**src/rtl/seg_scan_decoder.sv**
```systemverilog
// seg_scan_decoder: rebuilds four BCD digits from a multiplexed active-low seven-segment bus,
// tracks display blanking and measures the flash period.
module seg_scan_decoder #(
    parameter int SETTLE    = 2,
    parameter int BLANK_CYC = 8,
    parameter int PW        = 16
) (
    input  logic          clk,
    input  logic          rst,
    input  logic [6:0]    seg_vector,
    input  logic          a1,
    input  logic          a2,
    input  logic          a3,
    input  logic          a4,
    input  logic          err_clr,
    output logic [3:0]    val1,
    output logic [3:0]    val2,
    output logic [3:0]    val3,
    output logic [3:0]    val4,
    output logic          frame_valid,
    output logic          display_on,
    output logic [PW-1:0] flash_period,
    output logic          period_valid,
    output logic          seg_err,
    output logic          multi_err
);
    localparam int SW = $clog2(SETTLE + 2);
    localparam int BW = $clog2(BLANK_CYC + 1);
    // synchroniser resets to an idle bus so no phantom multi-anode cycle follows reset
    localparam logic [11:0] IDLE = {1'b0, 4'hF, 7'h7F};

    logic [11:0]      s1_q, s2_q;
    logic [6:0]       seg, key_seg_q, key_seg_d;
    logic [3:0]       low, dig, mask_q, mask_d, mask_set;
    logic [1:0]       idx, key_idx_q, key_idx_d;
    logic             clr, multi, strobe, capture, full, blank, rise;
    logic [SW-1:0]    cnt_q, cnt_d;
    logic [BW-1:0]    dark_q, dark_d;
    logic [3:0][3:0]  shadow_q, shadow_d, val_q, val_d;
    logic             frame_valid_q, frame_valid_d, display_on_q, display_on_d;
    logic             period_valid_q, period_valid_d, seen_q, seen_d;
    logic             seg_err_q, seg_err_d, multi_err_q, multi_err_d;
    logic [PW-1:0]    per_q, per_d, flash_q, flash_d;

    always_ff @(posedge clk or negedge rst) begin
        if (!rst) begin
            s1_q           <= IDLE;
            s2_q           <= IDLE;
            key_seg_q      <= '0;
            key_idx_q      <= '0;
            cnt_q          <= '0;
            dark_q         <= '0;
            mask_q         <= '0;
            shadow_q       <= '0;
            val_q          <= '0;
            frame_valid_q  <= 1'b0;
            display_on_q   <= 1'b0;
            period_valid_q <= 1'b0;
            seen_q         <= 1'b0;
            seg_err_q      <= 1'b0;
            multi_err_q    <= 1'b0;
            per_q          <= '0;
            flash_q        <= '0;
        end else begin
            s1_q           <= {err_clr, a4, a3, a2, a1, seg_vector};
            s2_q           <= s1_q;
            key_seg_q      <= key_seg_d;
            key_idx_q      <= key_idx_d;
            cnt_q          <= cnt_d;
            dark_q         <= dark_d;
            mask_q         <= mask_d;
            shadow_q       <= shadow_d;
            val_q          <= val_d;
            frame_valid_q  <= frame_valid_d;
            display_on_q   <= display_on_d;
            period_valid_q <= period_valid_d;
            seen_q         <= seen_d;
            seg_err_q      <= seg_err_d;
            multi_err_q    <= multi_err_d;
            per_q          <= per_d;
            flash_q        <= flash_d;
        end
    end

    always_comb begin
        seg    = s2_q[6:0];
        low    = ~s2_q[10:7];
        clr    = s2_q[11];
        multi  = (low & (low - 4'd1)) != 4'd0;
        strobe = (low != 4'd0) && !multi && (seg != 7'h7F);
        idx    = low[3] ? 2'd3 : low[2] ? 2'd2 : low[1] ? 2'd1 : 2'd0;
        case (seg)
            7'h40:   dig = 4'd0;
            7'h79:   dig = 4'd1;
            7'h24:   dig = 4'd2;
            7'h30:   dig = 4'd3;
            7'h19:   dig = 4'd4;
            7'h12:   dig = 4'd5;
            7'h02:   dig = 4'd6;
            7'h78:   dig = 4'd7;
            7'h00:   dig = 4'd8;
            7'h10:   dig = 4'd9;
            default: dig = 4'hF;
        endcase
        // the dwell counter parks one above SETTLE so a steady strobe captures only once
        cnt_d = !strobe ? '0 :
                (cnt_q != '0 && idx == key_idx_q && seg == key_seg_q) ?
                    (cnt_q == SW'(SETTLE + 1) ? cnt_q : cnt_q + 1'b1) : SW'(1);
        key_idx_d      = idx;
        key_seg_d      = seg;
        capture        = strobe && cnt_d == SW'(SETTLE);
        shadow_d       = shadow_q;
        shadow_d[idx]  = capture ? dig : shadow_q[idx];
        mask_set       = capture ? 4'b0001 << idx : 4'b0000;
        dark_d         = strobe ? '0 : dark_q == BW'(BLANK_CYC) ? dark_q : dark_q + 1'b1;
        blank          = dark_d == BW'(BLANK_CYC);
        full           = (mask_q | mask_set) == 4'hF;
        mask_d         = (full || blank) ? 4'b0000 : mask_q | mask_set;
        val_d          = full ? shadow_d : val_q;
        frame_valid_d  = full;
        display_on_d   = capture | (display_on_q & ~blank);
        rise           = display_on_d & ~display_on_q;
        per_d          = rise ? PW'(1) : &per_q ? per_q : per_q + 1'b1;
        flash_d        = (rise && seen_q) ? per_q : flash_q;
        period_valid_d = rise & seen_q;
        seen_d         = seen_q | rise;
        seg_err_d      = (capture && dig == 4'hF) | (seg_err_q & ~clr);
        multi_err_d    = multi | (multi_err_q & ~clr);
    end

    assign val1         = val_q[0];
    assign val2         = val_q[1];
    assign val3         = val_q[2];
    assign val4         = val_q[3];
    assign frame_valid  = frame_valid_q;
    assign display_on   = display_on_q;
    assign flash_period = flash_q;
    assign period_valid = period_valid_q;
    assign seg_err      = seg_err_q;
    assign multi_err    = multi_err_q;
endmodule

```
**config.mk**
```make
export PLATFORM = asap7
export DESIGN_NAME = seg_scan_decoder
export DESIGN_NICKNAME = d
export VERILOG_FILES = /design/src/rtl/seg_scan_decoder.sv
export SDC_FILE = /design/constraint.sdc
export NUM_CORES = 1
export LEC_CHECK = 0
export BUFFER_PORTS_ARGS = -buffer_cell BUFx4_ASAP7_75t_R
export CORE_MARGIN = 1.5
export CORE_UTILIZATION = 64
export CORNER = TC
export DETAILED_ROUTE_END_ITERATION = 7
export PLACE_DENSITY = 0.86
export SETUP_SLACK_MARGIN = 30.0
export SYNTH_ARGS = -nofsm -noshare
export SYNTH_HDL_FRONTEND = slang
export SYNTH_SLANG_ARGS = --single-unit
export TNS_END_PERCENT = 1
```
**constraint.sdc**
```tcl
# times in ps, capacitances in fF
create_clock -name clk -period 640 [get_ports clk]
set_input_delay 128 -clock clk [delete_from_list [all_inputs] [get_ports clk]]
set_output_delay 128 -clock clk [all_outputs]
set_load 5 [all_outputs]
```
**asap7_excerpts/config.mk**
```make
# From asap7/config.mk (excerpt)
# The design's config.mk overrides what is set with ?=.
export DONT_USE_CELLS          = *x1p*_ASAP7* *xp*_ASAP7*
export DONT_USE_CELLS          += SDF* ICG*
export MIN_ROUTING_LAYER       ?= M2
export MIN_CLK_ROUTING_LAYER   ?= M4
export MAX_ROUTING_LAYER       ?= M7
```
**asap7_excerpts/tech.lef**
```lef
# From asap7/lef/asap7_tech_1x_201209.lef (excerpt)
LAYER M2
  TYPE ROUTING ;
  DIRECTION HORIZONTAL ;
  WIDTH 0.018 ;
  PITCH 0.045 0.036 ;
END M2
LAYER M3
  TYPE ROUTING ;
  DIRECTION VERTICAL ;
  PITCH 0.036 ;
  WIDTH 0.018 ;
END M3
LAYER M4
  TYPE ROUTING ;
  DIRECTION HORIZONTAL ;
  PITCH 0.048 ;
  WIDTH 0.024 ;
END M4
LAYER M5
  TYPE ROUTING ;
  DIRECTION VERTICAL ;
  PITCH 0.048 ;
  WIDTH 0.024 ;
END M5
LAYER M6
  TYPE ROUTING ;
  DIRECTION HORIZONTAL ;
  PITCH 0.064 ;
  WIDTH 0.032 ;
END M6
LAYER M7
  TYPE ROUTING ;
  DIRECTION VERTICAL ;
  PITCH 0.064 ;
  WIDTH 0.032 ;
  TYPE ROUTING ;
  DIRECTION VERTICAL ;
END M7
# From asap7/lef/asap7sc7p5t_28_R_1x_220121a.lef (excerpt)
SITE asap7sc7p5t
  CLASS CORE ;
  SIZE 0.054 BY 0.270 ;
END asap7sc7p5t
```
**asap7_excerpts/setRC.tcl**
```tcl
# From asap7/setRC.tcl (excerpt)
# kohm/um and fF/um, for estimates until the routed wires are extracted.
set_layer_rc -layer M2 -resistance 4.62311E-02 -capacitance 1.84542E-01
set_layer_rc -layer M3 -resistance 3.63251E-02 -capacitance 1.53955E-01
set_layer_rc -layer M4 -resistance 2.03083E-02 -capacitance 1.89434E-01
set_layer_rc -layer M5 -resistance 1.93005E-02 -capacitance 1.71593E-01
set_layer_rc -layer M6 -resistance 1.18619E-02 -capacitance 1.76146E-01
set_layer_rc -layer M7 -resistance 1.25311E-02 -capacitance 1.47030E-01
set_wire_rc -signal -resistance 3.23151E-02 -capacitance 1.73323E-01
set_wire_rc -clock -resistance 5.13971E-02 -capacitance 1.44549E-01
```
**asap7_excerpts/cells.lib**
```liberty
/* Parts of the Liberty data used for synthesis and timing (excerpt, values as in the source). It
   holds, for a selection of cell families, the type with the most instances after synthesis of run
   1. It also covers part of the worst setup path after layout of run 1. Delay tables are given for
   some arcs of that path, cut to the rows and columns near its slews and loads. Where several
   tables fit an arc's edges, the slowest sets its delay; tables that set no delay on this path are
   left out. Units and nominal conditions, the same in each file, are given once. Everything else is
   left out. */
/* asap7/lib/NLDM/asap7sc7p5t_INVBUF_RVT_TT_nldm_220122.lib.gz */
library (asap7sc7p5t_INVBUF_RVT_TT_nldm_211120) {
  delay_model : table_lookup;
  capacitive_load_unit (1,ff);
  leakage_power_unit : "1pW";
  time_unit : "1ps";
  voltage_unit : "1V";
  nom_temperature : 25;
  nom_voltage : 0.7;
  operating_conditions (PVT_0P7V_25C) {
    process : 1;
    temperature : 25;
    voltage : 0.7;
  }
  lu_table_template (delay_template_7x7_x1) {
    variable_1 : input_net_transition;
    variable_2 : total_output_net_capacitance;
  }
  cell (BUFx6f_ASAP7_75t_R) {
    area : 0.1458;
    pin (Y) {
      direction : output;
      function : "A";
      timing () {
        related_pin : "A";
        timing_sense : positive_unate;
        timing_type : combinational;
        cell_fall (delay_template_7x7_x1) {
          index_1 ("40, 80, 160");
          index_2 ("11.52, 23.04");
          values ( \
            "33.501, 40.2615", \
            "42.1747, 49.1103", \
            "54.0969, 61.3466" \
          );
        }
      }
    }
    pin (A) {
      direction : input;
      capacitance : 1.20287;
    }
  }
  cell (INVx1_ASAP7_75t_R) {
    area : 0.04374;
    leakage_power () {
      value : 51.1588;
    }
    pin (Y) {
      direction : output;
      function : "!A";
    }
    pin (A) {
      direction : input;
      capacitance : 0.619928;
    }
  }
}
/* asap7/lib/NLDM/asap7sc7p5t_OA_RVT_TT_nldm_211120.lib.gz */
library (asap7sc7p5t_OA_RVT_TT_nldm_211120) {
  lu_table_template (delay_template_7x7_x1) {
    variable_1 : input_net_transition;
    variable_2 : total_output_net_capacitance;
  }
  cell (OA21x2_ASAP7_75t_R) {
    area : 0.10206;
    leakage_power () {
      value : 177.822;
    }
    pin (Y) {
      direction : output;
      function : "(A1 * B) + (A2 * B)";
      timing () {
        related_pin : "B";
        timing_sense : positive_unate;
        timing_type : combinational;
        when : "(A1 * !A2)";
        cell_rise (delay_template_7x7_x1) {
          index_1 ("10, 20");
          index_2 ("1.44, 2.88");
          values ( \
            "22.9436, 26.6196", \
            "25.2324, 28.9025" \
          );
        }
      }
    }
    pin (A1) {
      direction : input;
      capacitance : 0.554684;
    }
    pin (A2) {
      direction : input;
      capacitance : 0.584891;
    }
    pin (B) {
      direction : input;
      capacitance : 0.572654;
    }
  }
}
/* asap7/lib/NLDM/asap7sc7p5t_SEQ_RVT_TT_nldm_220123.lib */
library (asap7sc7p5t_SEQ_RVT_TT_nldm_220123) {
  lu_table_template (delay_template_7x7) {
    variable_1 : input_net_transition;
    variable_2 : total_output_net_capacitance;
  }
  cell (DFFASRHQNx1_ASAP7_75t_R) {
    area : 0.37908;
    leakage_power () {
      value : 288.555;
    }
    pin (QN) {
      direction : output;
      function : "IQN";
      timing () {
        related_pin : "CLK";
        timing_sense : non_unate;
        timing_type : rising_edge;
        cell_rise (delay_template_7x7) {
          index_1 ("10, 20");
          index_2 ("5.76, 11.52");
          values ( \
            "80.8384, 105.117", \
            "84.197, 108.496" \
          );
        }
      }
    }
    pin (CLK) {
      direction : input;
      capacitance : 0.462899;
    }
    pin (D) {
      direction : input;
      capacitance : 0.561679;
    }
    pin (RESETN) {
      direction : input;
      capacitance : 0.73979;
    }
    pin (SETN) {
      direction : input;
      capacitance : 1.07945;
    }
    ff (IQN,IQNN) {
      clear : "!SETN";
      clocked_on : "CLK";
      next_state : "!D";
      preset : "!RESETN";
    }
  }
}
/* asap7/lib/NLDM/asap7sc7p5t_SIMPLE_RVT_TT_nldm_211120.lib.gz */
library (asap7sc7p5t_SIMPLE_RVT_TT_nldm_211120) {
  lu_table_template (delay_template_7x7_x1) {
    variable_1 : input_net_transition;
    variable_2 : total_output_net_capacitance;
  }
  cell (NAND2x1_ASAP7_75t_R) {
    area : 0.08748;
    leakage_power () {
      value : 91.2355;
    }
    pin (Y) {
      direction : output;
      function : "(!A) + (!B)";
    }
    pin (A) {
      direction : input;
      capacitance : 0.990183;
    }
    pin (B) {
      direction : input;
      capacitance : 0.990331;
    }
  }
  cell (NAND3x1_ASAP7_75t_R) {
    area : 0.16038;
    pin (Y) {
      direction : output;
      function : "(!A) + (!B) + (!C)";
      timing () {
        related_pin : "A";
        timing_sense : negative_unate;
        timing_type : combinational;
        cell_fall (delay_template_7x7_x1) {
          index_1 ("10, 20, 40");
          index_2 ("0.72, 1.44, 2.88");
          values ( \
            "8.51117, 10.5822, 14.6369", \
            "10.548, 13.2876, 17.7969", \
            "13.0771, 16.8545, 22.8364" \
          );
        }
      }
    }
    pin (A) {
      direction : input;
      capacitance : 1.29358;
    }
    pin (B) {
      direction : input;
      capacitance : 1.26033;
    }
    pin (C) {
      direction : input;
      capacitance : 1.208;
    }
  }
  cell (NOR2x1_ASAP7_75t_R) {
    area : 0.08748;
    leakage_power () {
      value : 82.0628;
    }
    pin (Y) {
      direction : output;
      function : "(!A * !B)";
      timing () {
        related_pin : "B";
        timing_sense : negative_unate;
        timing_type : combinational;
        cell_fall (delay_template_7x7_x1) {
          index_1 ("80, 160");
          index_2 ("1.44, 2.88, 5.76");
          values ( \
            "25.9605, 35.1044, 48.7026", \
            "34.8514, 47.2917, 66.0905" \
          );
        }
      }
    }
    pin (A) {
      direction : input;
      capacitance : 1.00136;
    }
    pin (B) {
      direction : input;
      capacitance : 1.01718;
    }
  }
  cell (OR4x1_ASAP7_75t_R) {
    area : 0.10206;
    pin (Y) {
      direction : output;
      function : "(A) + (B) + (C) + (D)";
      timing () {
        related_pin : "D";
        timing_sense : positive_unate;
        timing_type : combinational;
        cell_fall (delay_template_7x7_x1) {
          index_1 ("10, 20, 40");
          index_2 ("5.76, 11.52, 23.04");
          values ( \
            "59.393, 79.099, 116.809", \
            "61.2706, 80.98, 118.685", \
            "64.6341, 84.3385, 122.039" \
          );
        }
      }
    }
    pin (A) {
      direction : input;
      capacitance : 0.596175;
    }
    pin (B) {
      direction : input;
      capacitance : 0.551855;
    }
    pin (C) {
      direction : input;
      capacitance : 0.547777;
    }
    pin (D) {
      direction : input;
      capacitance : 0.567232;
    }
  }
  cell (XNOR2x2_ASAP7_75t_R) {
    area : 0.16038;
    pin (Y) {
      direction : output;
      function : "(A * B) + (!A * !B)";
      timing () {
        related_pin : "B";
        timing_sense : negative_unate;
        timing_type : combinational;
        when : "!A";
        cell_rise (delay_template_7x7_x1) {
          index_1 ("40, 80");
          index_2 ("2.88, 5.76");
          values ( \
            "40.9712, 46.978", \
            "47.8157, 53.7842" \
          );
        }
      }
    }
    pin (A) {
      direction : input;
      capacitance : 0.972655;
    }
    pin (B) {
      direction : input;
      capacitance : 0.940348;
    }
  }
}
```
### Use of the excerpt's cells after synthesis of run 1

Cells by type
* DFFASRHQNx1: number 113, total area 42.836 sq um
* INVx1: number 76, total area 3.324 sq um
* NAND2x1: number 45, total area 3.937 sq um
* OA21x2: number 40, total area 4.082 sq um
* NOR2x1: number 24, total area 2.100 sq um
* XNOR2x2: number 6, total area 0.962 sq um
* BUFx6f: number 5, total area 0.729 sq um
* OR4x1: number 5, total area 0.510 sq um
* NAND3x1: number 1, total area 0.160 sq um
* types not in the excerpt (30): number 147, total area 15.936 sq um
* total: number 462, total area 74.577 sq um

### Slew, load and delay along the final worst setup path of run 1

Extracted parasitics: loads include the wires, and delays are computed at the effective capacitance, not at the whole load.

* path type: reg-to-reg
* clock arrival at the launching flip-flop: 80.9 ps

Arc by arc
* DFFASRHQNx1: arc CLK to QN, edges rise to rise, wire delay to the input 0.0 ps, input slew 13.4 ps, output load 10.38 fF, cell delay 101.1 ps, output arrival 182.0 ps
* NOR2x1: arc B to Y, edges rise to fall, wire delay to the input 1.0 ps, input slew 106.4 ps, output load 5.10 fF, cell delay 50.7 ps, output arrival 233.7 ps
* XNOR2x2: arc B to Y, edges fall to rise, wire delay to the input 0.4 ps, input slew 60.2 ps, output load 3.46 fF, cell delay 45.5 ps, output arrival 279.6 ps
* NAND3x1: arc A to Y, edges rise to fall, wire delay to the input 0.3 ps, input slew 22.5 ps, output load 0.58 fF, cell delay 10.3 ps, output arrival 290.2 ps
* OR5x2: arc E to Y, edges fall to fall, wire delay to the input 0.0 ps, input slew 14.5 ps, output load 14.47 fF, cell delay 88.5 ps, output arrival 378.8 ps
* OA21x2: arc A2 to Y, edges fall to fall, wire delay to the input 1.9 ps, input slew 69.0 ps, output load 1.72 fF, cell delay 41.2 ps, output arrival 421.9 ps
* OR4x1: arc D to Y, edges fall to fall, wire delay to the input 0.1 ps, input slew 14.0 ps, output load 11.73 fF, cell delay 79.3 ps, output arrival 501.3 ps
* BUFx6f: arc A to Y, edges fall to fall, wire delay to the input 1.7 ps, input slew 91.8 ps, output load 17.77 fF, cell delay 45.0 ps, output arrival 548.0 ps
* NAND2x1: arc B to Y, edges fall to rise, wire delay to the input 6.7 ps, input slew 36.7 ps, output load 0.89 fF, cell delay 18.1 ps, output arrival 572.8 ps
* OA21x2: arc B to Y, edges rise to rise, wire delay to the input 0.1 ps, input slew 20.0 ps, output load 0.73 fF, cell delay 23.4 ps, output arrival 596.2 ps

* arrival: 596.3 ps
* required time: 701.3 ps
* slack: 105.0 ps

==> results.ini, run 1 <==
[clocking]
clock_sink_count=113
post-cts-setup-buffers=0
htreeDepth=4
clk_path_buf_depth=2
clockRootBuffer=BUFx4
hold_buffers=0
cts_tree=done
path_clk_slew_ps=14
cts_resized=0
cts_buffers=17
clock_latency_ps=82

[floorplan]
die_w_um=13.8
ios=51
die_height_um=13.8
initial_utilization_pct=65.9
die_area_sq_um=190
core-area_sq_um=113
num_rows=39

[route]
drc=0
via_count=4609
routed_via_density=6.39
wire_per_inst_um=1.73
drt-pass1-iter-count=3
wirelength_um=1250
ant_nets=0
drt_iter0_drc=153

[grt]
grt_pass1_wl_um=2070
grt_pass1_vias=4365
grt-ovfl-total=0
grt_max_degree=81
grt_util_all_layers_pct=8.26

[sta]
skew_ps=5.08
min_period_ps=535
setup_viol=0
holdWs_ps=46.2
clock.fmax_ghz=1.87
finalHoldViolCount=0
worst_pin_slew_ps=299
slew_viol_final=0
rsz0062_at_grt=false
min_period_over_period_pct=83.6
max-slew-margin-rel_pct=6.55
tns_ps=0

[cells_and_area]
syn2layout_area_growth_pct=22.2
antennaDiodeCount=0
fillCellCount=463
nets=644
regArea_sq_um=42.8
drive_gt1_share_pct=30.2
multi_input_area_sq_um=26.7

[worst_setup_path]
endpoint_kind=flop
crit_required_ps=701
worstPathArrival_ps=596
worstPathMaxFanout=20
crit_type=reg2reg
critPathLaunchType=flop

[yosys]
ys_warn_count=1
avgSynthCellArea_sq_um=0.161
synthesis.area_sq_um=74.6
ys_ff_latch=113
syn-instance-count=462
netlist-cell-type-count=39
yosysSeqAreaShare_pct=57.4

[place]
dpl.hpwl_um=887
port_buffers=50
gp_congestion=0.547

[power_and_ir_drop]
peakVddDrop_v=0.00330
powerDensity_nw_per_um2=5660
p_leak_uw=0.0690

[hold_path]
hold_path_class=reg2reg

[status]
status=finished clean

[run]
maxCapViolations=0

[kinds of logic after synthesis]
| logic type | after synthesis | synth area share [%] |
|---|---|---|
| AND/OR/NAND/NOR | 135 | 17.0 |
| flip-flops | 113 | 57.4 |
| AO/OA/AOI/OAI | 100 | 14.6 |
| buffers and inverters | 93 | 6.65 |
| XOR/XNOR | 19 | 4.11 |
| adder cells (fa/ha/maj) | 1 | 0.176 |
| other | 1 | 0.0587 |
[worst max-delay path, cell delays in order (launching register included)]
cell and delay, ps:
DFFASRHQNx1 101, NOR2x1 51, XNOR2x2 46, NAND3x1 10, OR5x2 89, OA21x2 41
OR4x1 79, BUFx6f 45, NAND2x1 18, OA21x2 23
[registers in the layout, indices dropped and copies added (netlist names)]
| register | count |
|---|---|
| flash_period | 16 |
| per_q | 16 |
| shadow_q | 16 |
| s1_q | 12 |
| s2_q | 12 |
| key_seg_q | 7 |
| dark_q | 4 |
| mask_q | 4 |
| val1 | 4 |
| val2 | 4 |
| val3 | 4 |
| val4 | 4 |
| cnt_q | 2 |
| key_idx_q | 2 |
| display_on | 1 |
| frame_valid | 1 |
| multi_err | 1 |
| period_valid | 1 |
| seen_q | 1 |
| seg_err | 1 |
[final timing paths]
path | from | end | slack (ps) | depth (start not counted)
worst min register to register | s1_q[7] | s2_q[7] | 46 | 1
min in group asynchronous | rst | frame_valid | 58 | 1
worst max-delay path | s2_q[10] | val3[0] | 105 | 9
max in group asynchronous | rst | s2_q[0] | 415 | 1
worst min-delay path | s1_q[7] | s2_q[7] | 46 | 1
worst max register to register | s2_q[10] | val3[0] | 105 | 9
[cells in the mapped netlist, drive strengths merged]
library cell,instances,area [sq um]
OR2,8,0.700
AND3,14,1.22
AO22,2,0.262
TIEHI,1,0.0437
OA31,1,0.219
OAI21,11,1.28
AOI221,1,0.204
AOI22,1,0.146
AO21,32,2.96
NAND2,45,3.94
NOR2,24,2.10
OAI22,1,0.146
OA21,40,4.08
XNOR2,7,1.14
NOR3,2,0.452
NAND3,2,0.452
XOR2,12,1.92
AOI21,1,0.117
OR3,9,0.787
OA222,4,0.700
AOI211,1,0.175
AND4,3,0.306
OR5,2,0.248
AND5,4,0.467
MAJ,1,0.131
OA211,5,0.583
BUF,16,1.57
DFFASRHQN,113,42.8
INV,77,3.38
OR4,5,0.510
AND2,17,1.49
[layer usage]
metal / global-route usage, % / vias to the layer above / routed length [um]
M3: 18.3 / 277 / 696
M4: 2.77 / 33 / 108
M1: - / 1710 / -
M7: 0 / - / 0
M6: 0 / 0 / 0
M5: 2.15 / 0 / 23
M2: 17.0 / 2589 / 418
[layout by cell type, fill, tap and decap left out, types with 5 or more instances in the layout]
| master | n |
|---|---|
| AND2x2 | 17 |
| INVx1 | 76 |
| OR4x1 | 5 |
| AO21x1 | 21 |
| OAI21x1 | 11 |
| AO21x2 | 11 |
| OR2x2 | 8 |
| AND3x1 | 14 |
| NOR2x1 | 24 |
| OA211x2 | 5 |
| NAND2x1 | 45 |
| OR3x1 | 9 |
| XOR2x2 | 12 |
| BUFx4 | 51 |
| BUFx10 | 21 |
| TIEHIx1 | 113 |
| DFFASRHQNx1 | 113 |
| OA21x2 | 40 |
| XNOR2x2 | 6 |
[through the flow]
step,setup slack (ps),power [uW],area (sq um),std cells,utilization (%)
2_1_floorplan,225,249,79.5,574,-
3_3_place_gp,130,261,85.6,689,75.6
3_5_place_dp,120,263,85.6,689,75.6
4_1_cts,113,517,91.2,721,80.6
5_1_grt,92.7,530,91.2,721,80.6
6_report,105,516,91.2,721,80.6
[power breakdown]
group | switching, uW | internal, uW
Combinational | 33.8 | 38.8
Clock | 87.5 | 167
Sequential | 20.6 | 168
[final cells by class]
type                       count  area share (%)
sequential                   113            47.0
multi-input combinational    255            29.3
timing repair buffer          53            5.95
clock buffer                  27            5.66
tie                          113            5.42
inverter                      77            3.71
tap                           78            2.49
clock inverter                 5           0.448
Power figures use the tool's default switching activity.
==> inputs of run 2 (changes only) <==
--- a/config.mk
+++ b/config.mk
@@ -5,12 +5,13 @@
 export SDC_FILE = /design/constraint.sdc
 export NUM_CORES = 1
 export LEC_CHECK = 0
+export ABC_AREA = 1
 export BUFFER_PORTS_ARGS = -buffer_cell BUFx4_ASAP7_75t_R
 export CORE_MARGIN = 1.5
-export CORE_UTILIZATION = 64
+export CORE_UTILIZATION = 54
 export CORNER = TC
 export DETAILED_ROUTE_END_ITERATION = 7
-export PLACE_DENSITY = 0.86
+export PLACE_DENSITY = 0.78
 export SETUP_SLACK_MARGIN = 30.0
 export SYNTH_ARGS = -nofsm -noshare
 export SYNTH_HDL_FRONTEND = slang
==> constraint.sdc (replaced) <==
# times in ps, capacitances in fF
create_clock -name clk -period 470 [get_ports clk]
set_input_delay 94 -clock clk [delete_from_list [all_inputs] [get_ports clk]]
set_output_delay 94 -clock clk [all_outputs]
set_load 5 [all_outputs]
==> results.ini, run 2 <==
[power_and_ir_drop]
p_leak_uw=0.0727
peakVddDrop_v=0.00254
p_total_uw=723
powerDensity_nw_per_um2=7210

[floorplan]
die_height_um=15.4
num_rows=45
core-area_sq_um=150
initial_utilization_pct=55.1
ios=51
die_area_sq_um=237
die_w_um=15.4

[grt]
grt_max_degree=69
grt_pass1_wl_um=2320
grt_util_all_layers_pct=7.71
grt-ovfl-total=0
grt_pass1_vias=5001

[route]
drt-pass1-iter-count=4
routed_via_density=6.01
wirelength_um=1380
wire_per_inst_um=1.65
via_count=5032
drt_iter0_drc=119
drc=0
ant_nets=0

[worst_setup_path]
crit_buf_inv=2
cp_cell_sequence=INVx1, AO21x1, XOR2x2, NAND2x1, INVx1, NAND3x2, OAI21x1, NAND2x2, OAI21x1, NOR2x1
worstPathMaxFanout=17
path_delay_family=simple AND/OR/NAND/NOR gates
crit_type=reg2reg
worstPathArrival_ps=468
slowest_stage=DFFASRHQNx1
critPathLaunchType=flop
critPathMaxStageDelay_ps=82
endpoint_kind=flop
crit_required_ps=531

[place]
dpl.hpwl_um=1050
port_buffers=50
gp_congestion=0.541
placed_area_sq_um=94.8
place_inst=805

[yosys]
yosysSeqAreaShare_pct=51.7
netlist-cell-type-count=33
ys_top_cells_by_area=DFFASRHQNx1, OAI21x1, NOR2x1, INVx1, NAND2x1
syn-instance-count=562
post-synth-top-area-cell=DFFASRHQNx1
synth_flop_cell=DFFASRHQNx1
synthArstFlopShare_pct=100
avgSynthCellArea_sq_um=0.147
synthesis.area_sq_um=82.9
post-synth-top-area-fraction_pct=51.7
ys_warn_count=1
yosys-top-cells-count=DFFASRHQNx1, INVx1, NOR2x1
ys_ff_latch=113

[sta]
max-slew-margin-rel_pct=53.5
min_period_ps=407
finalHoldViolCount=0
skew_ps=5.84
tns_ps=0
clock.fmax_ghz=2.46
slew_viol_final=0
worst_pin_slew_ps=149
min_period_over_period_pct=86.6
setup_viol=0
rsz0062_at_grt=false

[clocking]
path_clk_slew_ps=15
htreeDepth=4
post-cts-setup-buffers=0
cts_tree=done
clock_sink_count=113
cts_resized=0
clock_latency_ps=84
cts_buffers=17
clockRootBuffer=BUFx4
hold_buffers=0
clk_path_buf_depth=2

[cells_and_area]
drive_gt1_share_pct=19.4
nets=748
final_cell_area_sq_um=100
fin_cells=837
layout_common_cells=INVx1, DFFASRHQNx1, TIEHIx1
antennaDiodeCount=0
syn2layout_area_growth_pct=21.1

[status]
status=finished clean

[run]
maxCapViolations=0

[hold_path]
hold_path_class=in2reg

## run 2: through the flow
step / util, % / setup slack (ps) / hold WS (ps)
after global placement: 63.1 / 75.6 / 46.7
after global routing: 66.8 / 47.2 / 13.1
final: 66.8 / 62.8 / 17.9
after detailed placement: 63.1 / 64.4 / 47.3
after CTS: 66.8 / 64.3 / 17.1
after floorplan: - / 85.2 / 46.6
## run 2: logic make-up after synthesis
logic type,count (synthesis),share of synthesized area (%)
flip-flops,113,51.7
XOR/XNOR,12,2.32
buffers and inverters,136,8.13
other,1,0.0528
AO/OA/AOI/OAI,131,17.6
AND/OR/NAND/NOR,169,20.2
## run 2: power by group
part / internal [uW] / total (uW) / leakage (uW) / switching, uW
Clock: 227 / 346 / 0.00805 / 119
Combinational: 45.1 / 114 / 0.0464 / 68.9
Sequential: 236 / 263 / 0.0183 / 27.1
Total: 509 / 723 / 0.0727 / 215
## run 2: worst paths after layout
| kind | from | end | slack [ps] | cells after the start |
|---|---|---|---|---|
| worst max-delay path | s2_q[9] | mask_q[1] | 63 | 10 |
| worst min-delay path | a4 | s1_q[10] | 18 | 1 |
| worst max register to register | s2_q[9] | mask_q[1] | 63 | 10 |
| worst min register to register | s1_q[2] | s2_q[2] | 42 | 1 |
| max in group asynchronous | rst | mask_q[1] | 321 | 2 |
| min in group asynchronous | rst | key_seg_q[2] | 35 | 1 |
## run 2: per-layer routing
layer	GRT usage [%]	up-vias	routed length (um)
M1	-	1966	-
M2	15.7	2803	489
M3	16.7	226	752
M4	2.57	37	107
M5	2.54	0	28
M6	0	0	0
M7	0	-	0
## run 2: final cells by class
type	instances	area, sq um
fill	759	49.9
sequential	113	42.8
multi-input combinational	312	33.2
timing repair buffer	55	5.66
inverter	122	5.48
clock buffer	27	5.16
tie	113	4.94
tap	90	2.62
clock inverter	5	0.408
## run 2: worst reg2reg max path, stage by stage, from the launching register on
cell	delay, ps
DFFASRHQNx1	82
INVx1	32
AO21x1	34
XOR2x2	36
NAND2x1	14
INVx1	15
NAND3x2	35
OAI21x1	28
NAND2x2	55
OAI21x1	39
NOR2x1	17
==> inputs of run 3 (changes only) <==
--- a/config.mk
+++ b/config.mk
@@ -7,11 +7,12 @@
 export LEC_CHECK = 0
 export ABC_AREA = 1
 export BUFFER_PORTS_ARGS = -buffer_cell BUFx4_ASAP7_75t_R
-export CORE_MARGIN = 1.5
-export CORE_UTILIZATION = 54
+export CELL_PAD_IN_SITES_DETAIL_PLACEMENT = 0
+export CELL_PAD_IN_SITES_GLOBAL_PLACEMENT = 1
+export CORE_UTILIZATION = 44
 export CORNER = TC
 export DETAILED_ROUTE_END_ITERATION = 7
-export PLACE_DENSITY = 0.78
+export PLACE_DENSITY_LB_ADDON = 0.1
 export SETUP_SLACK_MARGIN = 30.0
 export SYNTH_ARGS = -nofsm -noshare
 export SYNTH_HDL_FRONTEND = slang
==> results.ini, run 3 (synthesized netlist as in run 2, its figures left out) <==
[status]
status=finished clean

[grt]
m2_usage_pct=16.2
grt_pass1_vias=4926
m4_usage_pct=2.76
grt_use_m3_pct=15.3
grt_max_degree=58
grt-ovfl-total=0
grt_util_all_layers_pct=7.40
busiest_layer=M2
grt_pass1_wl_um=2360

[clocking]
path_clk_slew_ps=14
cts_resized=0
clock_sink_count=113
htreeDepth=4
clock_latency_ps=82
clockRootBuffer=BUFx4
clk_path_buf_depth=2
cts_tree=done
post-cts-setup-buffers=0
cts_buffers=17
hold_buffers=0

[sta]
finalHoldViolCount=0
min_period_over_period_pct=88.3
tns_ps=0
rsz0062_at_grt=false
skew_ps=4.80
worst_pin_slew_ps=203
clock.fmax_ghz=2.41
setup_viol=0
max-slew-margin-rel_pct=36.5
slew_viol_final=0
min_period_ps=415

[cells_and_area]
nets=748
drive_gt1_share_pct=19.3
layout_common_cells=INVx1, DFFASRHQNx1, TIEHIx1
syn2layout_area_growth_pct=21.1
antennaDiodeCount=0

[worst_setup_path]
worstPathMaxFanout=17
critPathMaxStageDelay_ps=82
cpMostUsedCell=NOR2x1
crit_type=reg2reg
worstPathArrival_ps=474
cp_cell_sequence=NOR2x2, NOR2x1, NOR2x1, NAND2x2, NOR2x2, NAND3x2, OAI21x1, NAND2x2, OAI21x1, NOR2x1
cp.depth=10
crit_start=s2_q[9]
crit_buf_inv=0
crit_required_ps=529
path_delay_family=simple AND/OR/NAND/NOR gates
reg2regPathDepth=10
r2r-end=mask_q[0]
slowest_stage=DFFASRHQNx1
r2r_slack_ps=55
regToRegStartpoint=s2_q[9]
crit_end=mask_q[0]
critPathLaunchType=flop
endpoint_kind=flop

[route]
routed_via_density=5.87
drt-pass1-iter-count=3
drt_iter0_drc=90
wl_m3_um=715
via_count=4967
drc=0
wl_m4_um=79
ant_nets=0
wl_m2_um=549
wirelength_um=1380
wire_per_inst_um=1.63

[place]
port_buffers=50
gp_congestion=0.541
dpl.hpwl_um=1040

[floorplan]
ios=51
initial_utilization_pct=44.9
die_height_um=15.7
core-area_sq_um=184
die_area_sq_um=247
die_w_um=15.7
num_rows=50

[run]
maxCapViolations=0

[power_and_ir_drop]
p_leak_uw=0.0723
powerDensity_nw_per_um2=7050
p_total_uw=708
peakVddDrop_v=0.00251

[hold_path]
hold_path_class=in2reg

-- run 3: metrics by stage --
step / worst slack (ps) / utilization [%] / hold WS [ps] / cell area [sq um] / std cells
3_5_place_dp: 54.4 / 51.5 / 46.9 / 95.1 / 815
5_1_grt: 32.5 / 54.4 / 13.4 / 100 / 846
3_3_place_gp: 68.1 / 51.5 / 46.8 / 95.1 / 815
4_1_cts: 55.8 / 54.4 / 16.3 / 100 / 846
2_1_floorplan: 85.2 / - / 46.6 / 87.8 / 674
6_report: 55.2 / 54.4 / 19.9 / 100 / 846
-- run 3: worst min-delay path by stage --
stage	from	endpoint	slack [ps]	cells past startpoint
after floorplan	s1_q[0]	s2_q[0]	47	1
after global placement	s1_q[5]	s2_q[5]	47	1
after detailed placement	s1_q[7]	s2_q[7]	47	1
after CTS	seg_vector[2]	s1_q[2]	16	1
after global routing	err_clr	s1_q[11]	13	1
final	a3	s1_q[9]	20	1
-- run 3: power breakdown --
group	total [uW]	switching, uW	internal (uW)	leakage (uW)
registers	263	26.8	236	0.0183
logic	113	67.9	45.1	0.0464
clock network	332	120	212	0.00761
total	708	214	494	0.0723
-- run 3: final cells by class --
class	instances	area (sq um)
Multi-Input combinational cell	312	33.2
Clock inverter	6	0.496
Tap cell	100	2.92
Fill cell	1045	84.1
Clock buffer	25	4.78
Tie cell	113	4.94
Sequential cell	113	42.8
Timing Repair Buffer	55	5.66
Inverter	122	5.48
-- run 3: layer usage --
metal / up-vias / part of all wire [%]
M7: - / 0
M6: 0 / 0
M5: 0 / 2.3
M4: 39 / 5.7
M3: 156 / 52
M2: 2807 / 40
M1: 1965 / -
-- run 3: worst register-to-register path, stage by stage (launching register included) --
cell and delay (ps):
DFFASRHQNx1 82, NOR2x2 38, NOR2x1 19, NOR2x1 22, NAND2x2 32, NOR2x2 24, NAND3x2 32, OAI21x1 30
NAND2x2 57, OAI21x1 38, NOR2x1 19
